<file path="src/rtl/if_id_stage.sv">
`default_nettype none
// ============================================================================
//  Module   : if_id_stage
//  Purpose  : IF/ID pipeline stage with imem handshake, 1-entry skid, flush.
//             Optional perf counters enabled by the macro IF_ID_PERF_EN.
//  Revision : 1.0  initial release
// ============================================================================
module if_id_stage (
  input  logic        CLK,
  input  logic        Reset,
  input  logic [31:0] pc_in,
  input  logic        stall,
  input  logic        flush,
  output logic        imem_req,
  output logic [31:0] imem_addr,
  input  logic        imem_ready,
  input  logic [31:0] imem_rdata,
  output logic        pc_hold,
  output logic [31:0] pc_hold_val,
  output logic        id_valid,
  output logic [31:0] id_pc,
  output logic [31:0] id_instr,
  output logic [31:0] id_pc_plus4,
  output logic [31:0] perf_fetch_cnt,
  output logic [31:0] perf_bubble_cnt
);

  typedef enum logic [1:0] {
    RUN  = 2'd0,
    WAIT = 2'd1,
    HOLD = 2'd2,
    DROP = 2'd3
  } state_t;

  state_t      r_state, w_next_state;
  logic [31:0] r_req_addr;
  logic [31:0] r_skid_pc, r_skid_instr;
  logic        w_load_resp, w_load_skid, w_store_skid;
  logic        w_bubble, w_clear_id, w_capture;

  always_ff @(posedge CLK or posedge Reset) begin
    if (Reset) r_state <= RUN;
    else       r_state <= w_next_state;
  end

  always_comb begin
    w_next_state = r_state;
    imem_req     = 1'b1;
    imem_addr    = r_req_addr;
    pc_hold      = 1'b0;
    w_load_resp  = 1'b0;
    w_load_skid  = 1'b0;
    w_store_skid = 1'b0;
    w_bubble     = 1'b0;
    w_clear_id   = 1'b0;
    w_capture    = 1'b0;
    case (r_state)
      RUN, WAIT: begin
        if (r_state == RUN) imem_addr = pc_in;
        pc_hold = ~imem_ready;
        if (imem_ready) begin
          if (stall) begin
            w_store_skid = 1'b1;
            w_next_state = HOLD;
          end else begin
            w_load_resp  = 1'b1;
            w_next_state = RUN;
          end
        end else begin
          // No instruction for ID this cycle: a non-stalled ID consumes a bubble
          w_capture    = (r_state == RUN);
          w_bubble     = ~stall;
          w_next_state = WAIT;
        end
      end
      HOLD: begin
        imem_req  = 1'b0;
        imem_addr = pc_in;
        pc_hold   = 1'b1;
        if (!stall) begin
          w_load_skid  = 1'b1;
          w_next_state = RUN;
        end
      end
      DROP: begin
        pc_hold = 1'b1;
        if (imem_ready) w_next_state = RUN;
      end
    endcase

    if (flush) begin
      pc_hold      = 1'b0;
      w_clear_id   = 1'b1;
      w_load_resp  = 1'b0;
      w_load_skid  = 1'b0;
      w_store_skid = 1'b0;
      w_bubble     = 1'b0;
      w_capture    = (r_state == RUN) && !imem_ready;
      if (r_state == HOLD || imem_ready) w_next_state = RUN;
      else                               w_next_state = DROP;
    end
  end

  assign pc_hold_val = imem_addr;

  always_ff @(posedge CLK or posedge Reset) begin
    if (Reset) begin
      r_req_addr   <= 32'h0;
      r_skid_pc    <= 32'h0;
      r_skid_instr <= 32'h0;
      id_valid     <= 1'b0;
      id_pc        <= 32'h0;
      id_instr     <= 32'h0;
      id_pc_plus4  <= 32'h0;
    end else begin
      if (w_capture) r_req_addr <= pc_in;

      if (w_store_skid) begin
        r_skid_pc    <= imem_addr;
        r_skid_instr <= imem_rdata;
      end else if (w_clear_id) begin
        r_skid_pc    <= 32'h0;
        r_skid_instr <= 32'h0;
      end

      if (w_clear_id) begin
        id_valid    <= 1'b0;
        id_pc       <= 32'h0;
        id_instr    <= 32'h0;
        id_pc_plus4 <= 32'h0;
      end else if (w_load_resp) begin
        id_valid    <= 1'b1;
        id_pc       <= imem_addr;
        id_instr    <= imem_rdata;
        id_pc_plus4 <= imem_addr + 32'd4;
      end else if (w_load_skid) begin
        id_valid    <= 1'b1;
        id_pc       <= r_skid_pc;
        id_instr    <= r_skid_instr;
        id_pc_plus4 <= r_skid_pc + 32'd4;
      end else if (w_bubble) begin
        id_valid    <= 1'b0;
      end
    end
  end

`ifdef IF_ID_PERF_EN
  logic [31:0] r_fetch_cnt, r_bubble_cnt;

  always_ff @(posedge CLK or posedge Reset) begin
    if (Reset) begin
      r_fetch_cnt  <= 32'h0;
      r_bubble_cnt <= 32'h0;
    end else begin
      if (w_load_resp || w_load_skid) r_fetch_cnt  <= r_fetch_cnt + 32'd1;
      if (!id_valid)                  r_bubble_cnt <= r_bubble_cnt + 32'd1;
    end
  end

  assign perf_fetch_cnt  = r_fetch_cnt;
  assign perf_bubble_cnt = r_bubble_cnt;
`else
  assign perf_fetch_cnt  = 32'h0;
  assign perf_bubble_cnt = 32'h0;
`endif

endmodule
`default_nettype wire

</file>
<file path="config.mk">
export PLATFORM = asap7
export DESIGN_NAME = if_id_stage
export DESIGN_NICKNAME = d
export VERILOG_FILES = /design/src/rtl/if_id_stage.sv
export SDC_FILE = /design/constraint.sdc
export NUM_CORES = 1
export LEC_CHECK = 0
export BUFFER_PORTS_ARGS = -buffer_cell BUFx2_ASAP7_75t_R
export CORE_MARGIN = 1
export CORE_UTILIZATION = 40
export CORNER = TC
export CTS_BUF_LIST = BUFx8_ASAP7_75t_R
export CTS_CLUSTER_DIAMETER = 8
export DETAILED_ROUTE_END_ITERATION = 10
export PLACE_DENSITY = 0.66
export SLEW_MARGIN = 20
export SYNTH_ARGS = -nofsm -noshare
export SYNTH_HDL_FRONTEND = slang
export SYNTH_SLANG_ARGS = --single-unit
</file>
<file path="constraint.sdc">
# times in ps, capacitances in fF
create_clock -name CLK -period 665 [get_ports CLK]
set_input_delay 99.75 -clock CLK [delete_from_list [all_inputs] [get_ports CLK]]
set_output_delay 99.75 -clock CLK [all_outputs]
set_load 1 [all_outputs]
</file>
Yosys cells after proc, flatten, opt, wreduce, memory -nomap -nowiden
Cells that the tools add are included.
{"block": "classes", "bitwise_logic": 2, "add_sub_neg": 2, "n_mux": 45, "n_reduce_logical": 10, "eq_ne": 5}
{"op": "$mux W32", "count": 13}
{"op": "$add A32 B3 Y32 const B", "count": 2}
{"op": "$pmux W32 S2", "count": 1}
{"op": "$mux W1", "count": 23}
{"op": "$mux W2", "count": 6}
{"op": "$ne A3 B3 Y1 const B", "count": 2}
{"op": "$pmux W2 S3", "count": 1}
{"op": "$eq A2 B2 Y1 const B", "count": 2}
{"op": "$reduce_bool A4 Y1", "count": 1}
{"op": "$reduce_or A2 Y1", "count": 2}
{"op": "$reduce_bool A3 Y1", "count": 1}
{"op": "$eq A2 B1 Y1 const B", "count": 1}
{"op": "$logic_not A2 Y1", "count": 1}
{"op": "$not A1 Y1", "count": 2}
{"op": "$pmux W1 S2", "count": 1}
{"op": "$reduce_and A2 Y1", "count": 1}
{"op": "$reduce_bool A2 Y1", "count": 1}
{"op": "$logic_and A1 B1 Y1", "count": 1}
{"op": "$logic_not A1 Y1", "count": 1}
{"op": "$logic_or A1 B1 Y1", "count": 1}
{"block": "word_totals", "out_inout_bits": 227, "reg_bits": 195}

Logic depth before layout (Yosys ltp)
Gate-level depths: netlist of the first run.
{"block": "logic_depth", "depth_word": 8, "ltp_mapped": 13}

Worst setup path before layout of the first run
No wires, ideal clock.
{"block": "synth_timing", "path_type": "in2reg", "from": "input imem_ready", "to": "register id_pc_plus4[16]", "arrival_time_ps": 392.1, "path_slack_ps": 254.0, "stages": 10, "required_ps": 646.1, "cell_sequence": "AND2x2 > BUFx3 > BUFx3 > AO21x1 > AO21x1 > OR5x1 > BUFx6f > OR4x1 > XOR2x2 > AO22x2"}
{"block": "synth_between", "elab_chain_cells": 5, "elab_cells_between_ends": 6, "cone_classes": "mux (5); reduce/logical (1)"}
{"element": "start, declared", "line_no": "16", "rtl": "input logic imem_ready,"}
{"element": "$mux W1 (*)", "line_no": "61", "rtl": "if (imem_ready) begin"}
{"element": "$mux W1 (*)", "line_no": "57", "rtl": "case (r_state)"}
{"element": "$mux W1 (*)", "line_no": "91", "rtl": "if (flush) begin"}
{"element": "$mux W32", "line_no": "131", "rtl": "end else if (w_load_resp) begin"}
{"element": "$mux W32", "line_no": "126", "rtl": "if (w_clear_id) begin"}
{"element": "end signal, assigned", "line_no": "135", "rtl": "id_pc_plus4 <= imem_addr + 32'd4;"}
{"element": "end signal, assigned", "line_no": "140", "rtl": "id_pc_plus4 <= r_skid_pc + 32'd4;"}
{"element": "end, declared", "line_no": "23", "rtl": "output logic [31:0] id_pc_plus4,"}
Mark *: on every way between the ends. The rest lies on a longest branch, timed or not.
A chain may end at the register's enable or synchronous reset.

Final worst setup path of the first run
{"block": "layout_timing", "from": "register r_state[0]", "to": "register id_pc_plus4[16]"}
{"block": "layout_between", "elab_chain_cells": 6, "elab_cells_between_ends": 14, "cone_classes": "add/sub (1); eq/ne (2); mux (8); reduce/logical (3)"}
{"element": "start, declared", "line_no": "35", "rtl": "state_t r_state, w_next_state;"}
{"element": "start signal, assigned", "line_no": "43", "rtl": "else r_state <= w_next_state;"}
{"element": "$eq A2 B1 Y1 / $logic_not A2 Y1 (equally long branches)", "line_no": "57, 59"}
{"element": "$reduce_or A2 Y1 / $mux W32 (equally long branches)", "line_no": "57, 59"}
{"element": "$pmux W32 S2 / $mux W1 (equally long branches)", "line_no": "57"}
{"element": "$add A32 B3 Y32 / $mux W1 (equally long branches)", "line_no": "135, 91"}
{"element": "$mux W32", "line_no": "131"}
{"element": "$mux W32", "line_no": "126"}
Several ways; a longest one is shown, not always the timed one.

==> out/results.ini, run 1 <==
[run_status]
status=finished, final reports clean

[timing]
setup_viol=0
fmax_ghz=1.939
period_minus_slack_ps=515.7
worstMarginPinSlew_ps=238.3
fin_setup_tns_ps=0
slew_viol_final=0
rsz0062_at_grt=false
hold_viol_final=0
fin_crit_sh_pct=77.54
slew_headroom_pct=25.53
skew_ps=5.770

[final_layout]
final_layout_size_suffix_gt1_share_pct=27.63
mostFrequentLayoutCell=BUFx2
seq_area_sq_um=73.16
n_antenna_cell=0
fill_cells=2011
nNetsFinal=1489
multiInputGateArea_sq_um=59.06
final_cell_mix=BUFx2, DFFASRHQNx1, TIEHIx1, INVx1, AO32x1
fin_cells=1577
syn2layout_area_growth_pct=16.29
utilization_pct=47.09

[routing]
first_iter_violations=256
drt_first_pass_iters=4
avgViaCountPerCell=7.176
postRouteAntennaNets=0
drt-total-wl_mm=3.834
detail_route.wl_per_cell_um=2.431
drc=0
num_vias=11320

[synth]
avgSynthCellArea_sq_um=0.1427
async_flop_share_pct=100.0
ys_seq_area_share_pct=47.55
synth_area_sq_um=153.9
ys_seq_elements=193
yosys_most_used_dff=DFFASRHQNx1
yosysUniqueCellTypes=41
synth_cells=1078
ys_warn_count=1

[placed_design]
placed_cells=1545
numPortBuffers=231
dp_hpwl_mm=2.822
routabilityCongestion=0.5673

[worst_setup_path]
cp-start-kind=flip-flop
crit_chain=INVx5 > OA21x2 > OR4x1 > AO21x1 > OR5x1 > OR4x1 > XOR2x2 > AO22x2
cp.required_ps=714
crit_buf_inv=1
critical_path_class=reg2reg
critPathCaptureType=flip-flop
crit_arrival_ps=564
critPathTopFamily=simple AND/OR/NAND/NOR gates
crit_path_max_fanout=65
cp_common_cell=OR4x1
slowest_stage=DFFASRHQNx1
slowest_delay_ps=106

[pwr]
peakVddDrop_mv=1.715
p_leak_uw=0.1169
power_density_mw_per_mm2=5712

[floorplanning]
core_sq_um=380.0
num_rows=72
die_x_um=21.61
start_util_pct=40.49
die_y_um=21.61
die_area_sq_um=467.1
io_pins=296

[cts]
cts_root_buffer=BUFx8
clock-sinks=193
postCtsSetupRepairBufs=0
cts_resized=0
holdBufCountCts=0
cts-buffers-inserted=17
cts_tree=built
clk_pin_slew_worst_paths_ps=21
insertion_delay_ps=68
cts.path.max_buffers=2
htreeDepth=4

[global_routing]
grt_pass1_vias=10160
grt_max_degree=78
grt_usage_pct=9.810
grt.overflow.total=0
grt_pass1_wl_mm=5.695

[min_path]
hold_class=in2async

[run]
maxCapViolCount=0

area by class of cell:
type / instances / share of cell area [%]
clock buffers: 17 / 1.662
clock inverters: 15 / 1.214
inverters: 178 / 4.408
multi-input cells: 528 / 33.01
flip-flops and latches: 193 / 40.89
well taps: 144 / 2.347
tie cells: 257 / 6.282
repair buffers: 245 / 10.19
worst reg2reg max path, stage by stage, from the launching register on:
cell,delay (ps)
DFFASRHQNx1,106
INVx5,80
OA21x2,55
OR4x1,46
AO21x1,32
OR5x1,70
OR4x1,53
XOR2x2,36
AO22x2,20
final timing paths:
path / endpoint / slack (ps) / from / cells past startpoint
worst max-delay path: id_pc_plus4[16] / 149 / r_state[0] / 8
worst min-delay path: id_instr[7] / 45 / Reset / 2
worst max register to register: id_pc_plus4[16] / 149 / r_state[0] / 8
worst min register to register: r_skid_pc[23] / 56 / r_skid_pc[23] / 1
max in group asynchronous: r_skid_pc[24] / 463 / Reset / 3
min in group CLK: r_req_addr[9] / 50 / pc_in[9] / 3
stage by stage:
stage	total power (uW)	area (sq um)	worst slack, ps	hold WS, ps
finish	1022	178.9	149.3	45.25
floorplan	717.1	165.0	36.96	54.84
global route	1061	178.9	139.9	45.08
global placement	786.9	173.8	135.7	56.67
CTS	1027	178.9	152.9	47.16
detailed placement	790.0	173.8	128.7	57.02
cells by family (layout without fill, tap and decap cells):
kind of cell	after synthesis	count (layout)	synth area share, %
xor gates and xnor gates	11	11	1.165
DFF	193	193	47.55
other	2	257	0.05685
AOI/OAI and AO/OA	323	323	25.90
buffers and inverters	355	455	14.01
and+or+nand+nor	194	194	11.31
flip-flops by register name, indices dropped and copies added (netlist names):
name	count
r_req_addr	32
id_pc_plus4	30
id_pc	32
id_instr	32
r_skid_pc	32
id_valid	1
r_skid_instr	32
r_state	2
layer usage:
metal	track usage, %	wire [um]	up-vias
M7	0	0	-
M6	0	0	0
M5	3.288	177	0
M4	4.257	517	185
M3	17.67	1702	875
M2	23.48	1436	6255
M1	-	-	4002
synthesized netlist by cell type, types with 3 or more instances:
library cell / instances / share of area [%]
AND2x2: 36 / 2.0
OAI22x1: 69 / 6.5
NOR2x1: 43 / 2.4
NAND2x1: 60 / 3.4
OR2x2: 12 / 0.68
AO21x1: 41 / 2.3
BUFx6f: 3 / 0.28
DFFASRHQNx1: 193 / 48
AOI22x1: 3 / 0.28
BUFx4f: 3 / 0.23
OA211x2: 7 / 0.53
OA31x2: 9 / 1.3
AO22x1: 14 / 1.2
AO31x2: 3 / 0.45
OR4x1: 7 / 0.46
AO22x2: 4 / 0.38
BUFx3: 6 / 0.34
OR3x1: 20 / 1.1
AND3x1: 7 / 0.40
INVx1: 177 / 5.0
AOI21x1: 14 / 1.1
AO32x1: 97 / 7.4
OAI21x1: 23 / 1.7
BUFx2: 163 / 7.7
OA21x2: 35 / 2.3
XNOR2x2: 7 / 0.73
where the power goes:
part	total (uW)	switching, uW	internal [uW]
Combinational	409	237	172
Clock	239	139	101
Sequential	374	47.2	327
Total	1020	423	599
(Power assumes the default switching activity.)
==> run 2: changes to the inputs <==
--- a/config.mk
+++ b/config.mk
@@ -12,7 +12,7 @@
 export CTS_BUF_LIST = BUFx8_ASAP7_75t_R
 export CTS_CLUSTER_DIAMETER = 8
 export DETAILED_ROUTE_END_ITERATION = 10
-export PLACE_DENSITY = 0.66
+export PLACE_DENSITY = 0.68
 export SLEW_MARGIN = 20
 export SYNTH_ARGS = -nofsm -noshare
 export SYNTH_HDL_FRONTEND = slang
==> constraint.sdc (replaced) <==
# times in ps, capacitances in fF
create_clock -name CLK -period 435 [get_ports CLK]
set_input_delay 65.25 -clock CLK [delete_from_list [all_inputs] [get_ports CLK]]
set_output_delay 65.25 -clock CLK [all_outputs]
set_load 1 [all_outputs]
==> run 2 against run 1 <==
Design area rose by 2.2%. Clock-buffer cell count is 2 higher. Sequential cell count is the same. First-iteration DRC count decreased by 13%. Highest routed layer unchanged. Largest power group unchanged. Sequential share of layout area down 0.89 points. Clock skew about the same. Sequential power is 52% higher. Global-route usage decreased by 0.098 points. Via count rose by 2.1%. Routed wire length is 0.39% lower.
==> out/results.ini, run 2 (synthesis gave the netlist of run 1 again) <==
[run_status]
status=finished, final reports clean

[pwr]
seqPwrFrac_pct=35.6
power_density_mw_per_mm2=8736
power_switching_uw=647.5
clkPwrFrac_pct=23.7
pwr-share-comb_pct=40.7
power_switching_share_pct=40.52
p_leak_uw=0.1233
intPower_uw=950.4
peakVddDrop_mv=3.047

[cts]
cts_root_buffer=BUFx8
htreeDepth=4
clock-sinks=193
cts_tree=built
cts-buffers-inserted=17
postCtsSetupRepairBufs=0
holdBufCountCts=0
clk_pin_slew_worst_paths_ps=22
insertion_delay_ps=67
cts.path.max_buffers=2
cts_resized=0

[timing]
worstMarginPinSlew_ps=230.9
fin_setup_tns_ps=0
slew_headroom_pct=27.83
fmax_ghz=2.368
hold_viol_final=0
skew_ps=5.736
period_minus_slack_ps=422.3
fin_crit_sh_pct=97.08
slew_viol_final=0
worst_slack_ps=12.70
rsz0062_at_grt=false
setup_viol=0

[final_layout]
final_area_sq_um=182.9
mostFrequentLayoutCell=BUFx2
final_layout_size_suffix_gt1_share_pct=29.28
n_antenna_cell=0
nNetsFinal=1521
fill_cells=1957
final_cell_mix=BUFx2, DFFASRHQNx1, TIEHIx1, INVx1, AO32x1
syn2layout_area_growth_pct=18.87

[worst_setup_path]
critical_path_class=reg2reg
crit_path_max_fanout=22
crit_arrival_ps=470
cp-start-kind=flip-flop
critPathCaptureType=flip-flop
cp.required_ps=483

[floorplanning]
die_area_sq_um=467.1
num_rows=72
die_x_um=21.61
die_y_um=21.61
core_sq_um=380.0
start_util_pct=40.49
io_pins=296

[routing]
first_iter_violations=224
detail_route.wl_per_cell_um=2.374
postRouteAntennaNets=0
avgViaCountPerCell=7.181
num_vias=11560
drt-total-wl_mm=3.819
drc=0
drt_first_pass_iters=4

[global_routing]
grt.overflow.total=0
use_m4_pct=3.288
m2_usage_pct=24.18
grt_usage_pct=9.711
grt_max_degree=70
grt_pass1_vias=10160
grt_pass1_wl_mm=5.656
use_m3_pct=17.35
grt_busiest_layer=M2

[min_path]
hold_class=in2async

[placed_design]
place_area_sq_um=177.1
pre_cts_slack_ps=2.114
numPortBuffers=231
dp_hpwl_mm=2.879
routabilityCongestion=0.5737

[run]
maxCapViolCount=0

run 2: power groups by stage:
stage	combinational, uW	clock, uW	sequential (uW)
floorplan	523	0	572
global placement	647	0	580
detailed placement	650	0	580
CTS	653	379	569
global route	686	395	575
finish	651	378	569
run 2: layer usage:
metal,routed length [um],up-vias
M1,-,4068
M2,1439,6313
M3,1686,979
M4,505,195
M5,188,0
M6,0,0
M7,0,-
run 2: worst max-delay path: stages (launching register included):
cell and delay [ps]:
DFFASRHQNx1 80, INVx5 35, BUFx6f 32, NOR2x1 12, AO21x1 32, AO21x1 34
OR5x1 69, OR4x1 49, XOR2x2 36, AO22x2 20
run 2: layout make-up:
class	count	area (sq um)	area share (%)
tap	144	4.199	2.296
clock buffer	19	3.324	1.817
sequential	193	73.16	40.00
timing repair buffer	277	21.56	11.79
multi-input combinational	528	59.08	32.30
inverter	178	7.902	4.320
clock inverter	13	2.449	1.339
tie	257	11.24	6.145
run 2: worst paths after layout:
check	startpoint	to	slack (ps)	cells after the start
worst min register to register	r_skid_pc[14]	r_skid_pc[14]	57	1
worst max-delay path	r_state[0]	id_pc_plus4[16]	13	9
worst max register to register	r_state[0]	id_pc_plus4[16]	13	9
max in group asynchronous	Reset	r_skid_pc[20]	266	3
worst min-delay path	Reset	id_instr[9]	12	2
min in group CLK	pc_in[9]	r_req_addr[9]	16	3
run 2: metrics by stage:
step                      total power, uW  util, %  std cells  hold WS, ps
after floorplan                      1095        -       1333        54.84
after global placement               1226    46.61       1577        56.89
after detailed placement             1231    46.61       1577        56.82
after CTS                            1602    48.13       1609        13.99
after global routing                 1656    48.14       1609        9.060
final                                1598    48.14       1609        11.71
==> run 3: changes to the inputs <==
--- a/config.mk
+++ b/config.mk
@@ -5,14 +5,16 @@
 export SDC_FILE = /design/constraint.sdc
 export NUM_CORES = 1
 export LEC_CHECK = 0
+export ABC_AREA = 1
 export BUFFER_PORTS_ARGS = -buffer_cell BUFx2_ASAP7_75t_R
+export CORE_ASPECT_RATIO = 2
 export CORE_MARGIN = 1
 export CORE_UTILIZATION = 40
 export CORNER = TC
 export CTS_BUF_LIST = BUFx8_ASAP7_75t_R
 export CTS_CLUSTER_DIAMETER = 8
 export DETAILED_ROUTE_END_ITERATION = 10
-export PLACE_DENSITY = 0.68
+export PLACE_DENSITY = 0.67
 export SLEW_MARGIN = 20
 export SYNTH_ARGS = -nofsm -noshare
 export SYNTH_HDL_FRONTEND = slang
==> run 3 against run 2 <==
Critical path depth up 3. Total power is 28% lower. Hold slack better by 5.3 ps. First-iteration DRC count is 9.8% higher. Clock-buffer cell count shrank 1. Largest cell class is now multi-input combinational cells. Non-clock buffer count shrank 9. Sequential cell count unchanged. Critical path type unchanged. Final cell count grew 19%.
==> out/results.ini, run 3 <==
[run_status]
status=finished, final reports clean

[synth]
avgSynthCellArea_sq_um=0.1299
yosysUniqueCellTypes=33
ys_warn_count=1
yosysMostFrequentCell=INVx1
yosys_most_used_dff=DFFASRHQNx1
async_flop_share_pct=100.0
synth_cells=1328
ys_seq_elements=193
synth_top_area_share_pct=42.40
ys_seq_area_share_pct=42.40
synth_area_leaders=DFFASRHQNx1, NOR2x1, OAI21x1
netlist_top_cells_count=INVx1, DFFASRHQNx1, NOR2x1, BUFx2, AO21x1
synth_area_sq_um=172.6
synth.largest_area_cell=DFFASRHQNx1

[worst_setup_path]
crit_arrival_ps=446
crit_path_max_fanout=16
critPathCaptureType=flip-flop
cp-start-kind=flip-flop
cp.required_ps=484
critical_path_class=reg2reg

[pwr]
p_leak_uw=0.1355
total_power_uw=1154
peakVddDrop_mv=1.985
power_density_mw_per_mm2=5722

[final_layout]
final_layout_size_suffix_gt1_share_pct=20.83
syn2layout_area_growth_pct=16.81
final_cell_mix=BUFx2, INVx1, DFFASRHQNx1, TIEHIx1, NOR2x1
n_antenna_cell=0
mostFrequentLayoutCell=BUFx2
fill_cells=2263
fin_cells=1920
nNetsFinal=1761

[routing]
drt_first_pass_iters=4
postRouteAntennaNets=0
first_iter_violations=246
drt-total-wl_mm=4.019
detail_route.wl_per_cell_um=2.093
avgViaCountPerCell=6.385
drc=0
num_vias=12260

[floorplanning]
io_pins=296
num_rows=108
die_x_um=16.69
start_util_pct=40.44
die_y_um=31.37
core_sq_um=426.7
die_area_sq_um=523.5

[placed_design]
pre_cts_slack_ps=37.38
numPortBuffers=231
dp_hpwl_mm=3.132
routabilityCongestion=0.5922
placed_cells=1889

[cts]
cts-buffers-inserted=17
holdBufCountCts=0
htreeDepth=4
postCtsSetupRepairBufs=0
cts_tree=built
clk_pin_slew_worst_paths_ps=21
cts_resized=0
cts.path.max_buffers=2
cts_root_buffer=BUFx8
insertion_delay_ps=69
clock-sinks=193

[timing]
period_minus_slack_ps=397.5
slew_viol_final=0
worstMarginPinSlew_ps=174.0
worst_slack_ps=37.52
fin_setup_tns_ps=0
setup_viol=0
skew_ps=5.575
fin_crit_sh_pct=91.37
hold_viol_final=0
rsz0062_at_grt=false
fmax_ghz=2.516
slew_headroom_pct=45.61

[run]
maxCapViolCount=0

[min_path]
hold_class=in2reg

[global_routing]
grt_pass1_vias=11600
grt_pass1_wl_mm=6.272
grt_usage_pct=9.369
grt.overflow.total=0
grt_max_degree=85

[run 3: power by group]
part | internal [uW] | switching, uW
logic | 137 | 217
registers | 405 | 35.2
clock network | 157 | 203
total | 698 | 455
[run 3: kinds of logic after synthesis]
| family | count (synthesis) | synth area share, % |
|---|---|---|
| buf+inv | 384 | 13.87 |
| simple gates | 380 | 20.91 |
| compound gates | 369 | 22.77 |
| flops | 193 | 42.40 |
| other cells | 2 | 0.05069 |
[run 3: metrics by stage]
step	hold WS (ps)	utilization [%]	cell area [sq um]
4_1_cts	11.68	47.24	201.6
3_3_place_gp	56.71	46.01	196.3
3_5_place_dp	58.38	46.01	196.3
5_1_grt	11.06	47.24	201.6
2_1_floorplan	54.75	-	183.7
6_report	17.03	47.24	201.6
[run 3: worst paths after layout]
kind | start | to | slack (ps) | depth (start not counted)
max | r_state[0] | id_pc_plus4[30] | 38 | 12
max reg2reg | r_state[0] | id_pc_plus4[30] | 38 | 12
min | pc_in[1] | r_req_addr[1] | 17 | 2
min reg2reg | id_pc_plus4[7] | id_pc_plus4[7] | 57 | 1
max in group asynchronous | Reset | r_skid_instr[4] | 277 | 3
min in group asynchronous | Reset | id_pc[23] | 21 | 2
[run 3: layout make-up]
type                            count  area, sq um  area share (%)
Clock buffer                       18        3.149           1.562
Clock inverter                     13        2.085           1.034
Inverter                          206        9.171           4.549
Multi-Input combinational cell    749        75.41           37.41
Sequential cell                   193        73.16           36.29
Tap cell                          216        6.299           3.125
Tie cell                          257        11.24           5.576
Timing Repair Buffer              268        21.07           10.45
[run 3: layer usage]
metal	wire, um	vias up	GRT usage (%)
M5	181	0	3.509
M1	-	4661	-
M4	431	144	3.603
M3	1984	744	18.96
M2	1422	6711	19.86
M6	0	0	0
M7	0	-	0
[run 3: worst max-delay path, cell delays in order (launching register included)]
cell and delay [ps]:
DFFASRHQNx1 94, BUFx6f 41, BUFx3 28, NOR2x1 12
AOI21x1 20, OAI21x1 26, NAND2x1 36, NOR2x1 25
NAND2x1 24, NOR2x2 17, NAND2x1 15, AOI21x1 15
NAND2x2 12
